`config.mk`:
```
export PLATFORM = asap7
export DESIGN_NAME = mips_regfile
export DESIGN_NICKNAME = d
export VERILOG_FILES = /design/src/rtl/mips_regfile.sv
export SDC_FILE = /design/constraint.sdc
export NUM_CORES = 2
export LEC_CHECK = 0
export BUFFER_PORTS_ARGS = -buffer_cell BUFx2_ASAP7_75t_R
export CORE_MARGIN = 0.5
export CORE_UTILIZATION = 34
export CORNER = BC
export CTS_CLUSTER_DIAMETER = 40
export DETAILED_ROUTE_END_ITERATION = 7
export PLACE_DENSITY_LB_ADDON = 0.12
export SYNTH_ARGS = -nofsm -noshare
export SYNTH_HDL_FRONTEND = slang
export SYNTH_SLANG_ARGS = --single-unit
export TNS_END_PERCENT = 30
```
`constraint.sdc`:
```
# times in ps, capacitances in fF
create_clock -name clk -period 3860 [get_ports clk]
set_clock_uncertainty 20 [all_clocks]
set_input_delay 772 -clock clk [delete_from_list [all_inputs] [get_ports clk]]
set_output_delay 772 -clock clk [all_outputs]
set_load 1 [all_outputs]
```
`src/rtl/mips_regfile.sv`:
```
// MIPS 32x32 register file: two combinational read ports, one write port, r0 hardwired to zero.
// Latency: reads are zero-cycle (address to data); writes land on the rising clk edge.
// Backpressure: none, every write is accepted. Define REGFILE_BYPASS_EN to forward write_data to same-cycle reads.
module mips_regfile #(
  parameter int WIDTH = 32,
  parameter int DEPTH = 32
) (
  input  logic             clk,
  input  logic             reset,
  input  logic             reg_write,
  input  logic [4:0]       write_reg,
  input  logic [WIDTH-1:0] write_data,
  input  logic [4:0]       read_reg1,
  input  logic [4:0]       read_reg2,
  output logic [WIDTH-1:0] read_data1,
  output logic [WIDTH-1:0] read_data2
);

  logic [WIDTH-1:0] regs [DEPTH];

  // A write is only live out of reset, with enable set, to a nonzero address.
  // Gating on the enable first keeps X/Z addresses from reaching the array when idle.
  logic wr_live;
  assign wr_live = reg_write && (write_reg != 5'd0) && !reset;

  // Storage: async clear of every entry; r0 is never written so it stays zero.
  always_ff @(posedge clk or posedge reset) begin
    if (reset) begin
      for (int i = 0; i < DEPTH; i++) begin
        regs[i] <= '0;
      end
    end else if (wr_live) begin
      regs[write_reg] <= write_data;
    end
  end

  // Read port 1: zero under reset and for r0, otherwise stored (or forwarded) value.
  always_comb begin
    read_data1 = '0;
    if (!reset && (read_reg1 != 5'd0)) begin
`ifdef REGFILE_BYPASS_EN
      if (wr_live && (read_reg1 == write_reg)) begin
        read_data1 = write_data;
      end else begin
        read_data1 = regs[read_reg1];
      end
`else
      read_data1 = regs[read_reg1];
`endif
    end
  end

  // Read port 2: same decode as port 1, evaluated independently.
  always_comb begin
    read_data2 = '0;
    if (!reset && (read_reg2 != 5'd0)) begin
`ifdef REGFILE_BYPASS_EN
      if (wr_live && (read_reg2 == write_reg)) begin
        read_data2 = write_data;
      end else begin
        read_data2 = regs[read_reg2];
      end
`else
      read_data2 = regs[read_reg2];
`endif
    end
  end

endmodule

```
# Word-level counts from Yosys, hierarchy flattened
# Index checks and enable logic that the tools add are counted.
# word_totals
in_bits	50
register_bits	1024
wordCells	59
# classes
n_lt_le_gt_ge	4
n_mux	11
bitwise_logic	3
reduce_logical	9
# ops
op	n
1024-bit bitwise mux	1
32-bit binary-select mux with 5-bit select	2
32-bit two-way mux	7
32-bit demux with 5-bit select	1
6-bit >= comparator (second input constant)	3
5-bit NOT with 6-bit output	3
5-bit nonzero test	3
6-bit by 1-bit less-than comparator with 1-bit output (second input constant)	1
1-bit logical AND	5
1-bit zero test	1

# Longest topological paths before layout
# logic_depth
ltp_word	6
mapped_depth	9
depth_no_buf	6

# Least setup slack after synthesis
# No wires, ideal clock.
# synth_timing
kind	input -> output
from	in reset
to	out read_data1[10]
arrival_ps	3130.8
stages	4
path_buffers	1
required_ps	3068.0
slack_ps	-62.8
cell_sequence	INVx1 AND2x2 BUFx2 AO32x1
# synth_between
elab_chain_len	3
# synth_lines
item	line	source
start: declaration	9	input logic reset,
1-bit zero test	40	if (!reset && (read_reg1 != 5'd0)) begin
1-bit logical AND	40	
32-bit two-way mux	40	
end: declaration	15	output logic [WIDTH-1:0] read_data1,
# Every way passes these cells.

# Worst setup path in the final report
# layout_timing
from	in read_reg1[0]
to	out read_data1[21]
# layout_between
elab_chain_len	5
word_cells_on_any_way	7
classes_between	mux: 4; bitwise: 1; reduce/logical: 2
# layout_lines
item	line	source
start: declaration	13	input logic [4:0] read_reg1,
5-bit NOT with 6-bit output (not written as such)	48	read_data1 = regs[read_reg1];
32-bit binary-select mux with 5-bit select	48	
32-bit two-way mux (not written as such) (2 in a row)	48	
32-bit two-way mux (*)	40	
# Every way passes the cells marked *; elsewhere a longest branch is shown, timed or not. The select of a mux whose other input is x is not followed.

==> key figures <==
Timing
  – Final period util: 0.544
  – Worst setup slack after layout: between 1500 and 2000 ps
  – RSZ-0062 raised after global routing: no
  – Worst-Margin Slew: ~400 ps
  – Slew margin rel.: -0.254
  – Hold Vio Cnt, Final: 0
  – Worst hold slack: 28.1 ps
  – Fin crit period: 2102 ps
  – Max Clock Freq: roughly 0.48 GHz
  – Setup TNS: 0 ps
  – Final Max Tran Viols: 99
  – # setup viols final: 0

Outcome
  – Failing checks: max-slew violations
  – Status: finished, violations left

Synthesis
  – Syn Inst Count: 6791
  – Adder-cell share of the synthesized area: 0
  – Syn avg cell area: between 0.1 and 0.15 um2
  – Yosys cell types: 34
  – Post-synthesis register bit count: about 1000
  – Top FF cell, synth: DFFASRHQNx1
  – Post-synth ARST share: 1.00
  – Largest family of logic cells by synthesized area: compound AO/OA/AOI/OAI gates
  – Synth Warn #: 1
  – Post-synthesis compound-gate area fraction: 0.291
  – Xor-xnor portion of the synthesized cell area: 0
  – Cell Area, Synth: 916 um2
  – Post-synthesis sequential area ratio: 0.411
  – Simple-Gate Fraction of Synth Area: 0.215

GRT
  – First-pass GRT wire length: around 43 mm
  – Vias in the first global route: 59000
  – Pin count of the biggest net entering global routing: 122
  – Remaining Overflow, GRT: 0
  – GR Util All Layers: 0.132

Power
  – Power Density: 1200 nW/um2
  – Switch share: 0.299
  – Internal power component: 812 uW
  – Peak supply drop: 0.634 mV
  – P_sw: 347 uW
  – Pleak: 0.556 uW
  – Clock network power share: 0.329
  – Logic gate share of total power: 0.259
  – Seq pwr share: 0.411

Clocking
  – Htree depth: 2
  – Post-CTS Setup Bufs: 0
  – Clk sink count: 992
  – Clk Latency, worst-skew pair: 81 ps
  – CTS tree: done
  – CTS Hold Bufs: 0
  – Clk buf depth: 3
  – Clk pin slew, worst setup/hold paths: 13 ps
  – Cells resized by post-CTS repair: 0
  – Root Buffer: BUFx16f
  – Total CTS buffers: 58

Placed design
  – Input/output buffers: 113
  – DP HPWL: 17.4 mm
  – Pre-CTS setup slack: 1802 ps
  – Routability cong.: 0.562

Critical path
  – WS Path Type: input port to primary output
  – CP Capture Type: primary output
  – Worst Setup Start Kind: input port
  – CP max FO: 116
  – CP arrival: about 1300 ps
  – Flop-to-flop setup slack: between 3000 and 4000 ps
  – Req. time, crit path: 3068 ps

Finish
  – # fillers: 13000
  – Area grow syn2layout: 5.89%
  – Commonest non-fill, non-tap cell in the layout: NAND2x1
  – Top reg by flops: regs
  – Max reg flops: roughly 990
  – Commonest non-fill, non-tap cells in the layout: NAND2x1, OA21x2, DFFASRHQNx1, TIEHIx1, OA211x2
  – Largest registers: regs (992)
  – Antenna Cells: 0
  – Multi-input logic area: 465 um2
  – Ratio of cells with drive above 1 in the final layout: 0.336
  – Sequential Area: ~380 um2
  – Layout Nets: 7407

Drt
  – Detailed-route wire length: about 32 mm
  – DR vias: 72300
  – Vias per Instance: 9.06
  – DR iter-0 viols: slightly below 2000
  – Initial DRT Pass Iterations: 5
  – Routed WL per cell: 4.00 um
  – Drt drc: 0
  – Post-route ant nets: 0

Floorplanning
  – Row count: 192
  – Initial cell density of the core: 0.341
  – Die Wd: ~53 um
  – DIE AREA: 2800 um2
  – I/O Pins: 114
  – Die Y: 52.9 um
  – Core area: 2690 um2

Job
  – Max-cap violations: 0

Hold path
  – HP Class: flop to flop
## cells in the mapped netlist, types with 13 or more instances
master	n	area share
OR3x1	132	0.013
BUFx12f	13	0.0037
BUFx3	119	0.011
OR2x2	51	0.0049
NOR2x1	24	0.0023
AND3x1	40	0.0038
AND2x2	247	0.024
DFFASRHQNx1	992	0.41
OA21x2	1192	0.13
AOI211x1	29	0.0055
INVx1	419	0.020
OR4x1	88	0.0098
AO32x1	90	0.011
OR5x1	16	0.0020
AO21x1	375	0.036
OA211x2	571	0.073
OAI22x1	15	0.0024
AOI221x1	27	0.0060
BUFx2	541	0.043
AOI22x1	61	0.0097
BUFx6f	13	0.0021
OA222x2	56	0.011
NAND2x1	1622	0.15
BUFx4f	16	0.0020
## layer usage
layer / share of wire / up-vias / GRT usage / wire length (um)
M1: - / 23400 / - / -
M2: 0.39 / 43500 / 0.318 / 12500
M3: 0.49 / 4929 / 0.274 / 15600
M4: 0.098 / 449 / 0.0333 / 3120
M5: 0.022 / 6 / 0.0193 / 716
M6: 0.000031 / 0 / 0 / 1
M7: 0 / - / 0 / 0
## worst paths after layout
| path | from | endpoint | cells past startpoint |
|---|---|---|---|
| setup / recovery | read_reg1[0] | read_data1[21] | 11 |
| hold / removal | regs[560] | regs[560] | 2 |
| setup reg to reg | regs[578] | regs[578] | 2 |
| hold reg to reg | regs[560] | regs[560] | 2 |
| max in group asynchronous | reset | regs[447] | 5 |
| min in group asynchronous | reset | regs[57] | 2 |
## per-stage QoR
stage / instance area (um2) / total power (uW) / util / std cells
floorplan: 959 / 767 / - / 7782
global placement: 938 / 780 / 0.349 / 7874
detailed placement: 938 / 781 / 0.349 / 7874
CTS: 969 / 1160 / 0.361 / 7981
global route: 970 / 1190 / 0.361 / 7982
finish: 970 / 1160 / 0.361 / 7982
## cell families (layout without fill, tap and decap cells)
family / after synthesis / in the layout
AO/OA/AOI/OAI: 2444 / 2444
AND/OR/NAND/NOR: 2231 / 2231
buffers and inverters: 1123 / 745
flip-flops: 992 / 992
other: 1 / 992
## area by class of cell
| class | count | area share |
|---|---|---|
| Sequential cell | 992 | 0.388 |
| Tap cell | 578 | 0.0174 |
| Clock inverter | 20 | 0.00173 |
| Inverter | 421 | 0.0192 |
| Clock buffer | 87 | 0.0301 |
| Tie cell | 992 | 0.0447 |
| Timing Repair Buffer | 217 | 0.0196 |
| Multi-Input combinational cell | 4675 | 0.479 |
## power groups by stage
stage	Combinational [uW]	Clock, uW	Sequential [uW]
2_1_floorplan	264	0	503
3_3_place_gp	295	0	485
3_5_place_dp	296	0	485
4_1_cts	297	385	477
5_1_grt	312	396	480
6_report	301	381	477
## critical path: stages
cell	delay (ps)
BUFx8	24
BUFx6f	48
BUFx3	80
BUFx3	73
NOR2x1	19
AO21x1	19
AO221x1	19
OA211x2	26
AO221x1	24
AO32x1	31
BUFx2	20
(Power assumes the default switching activity.)
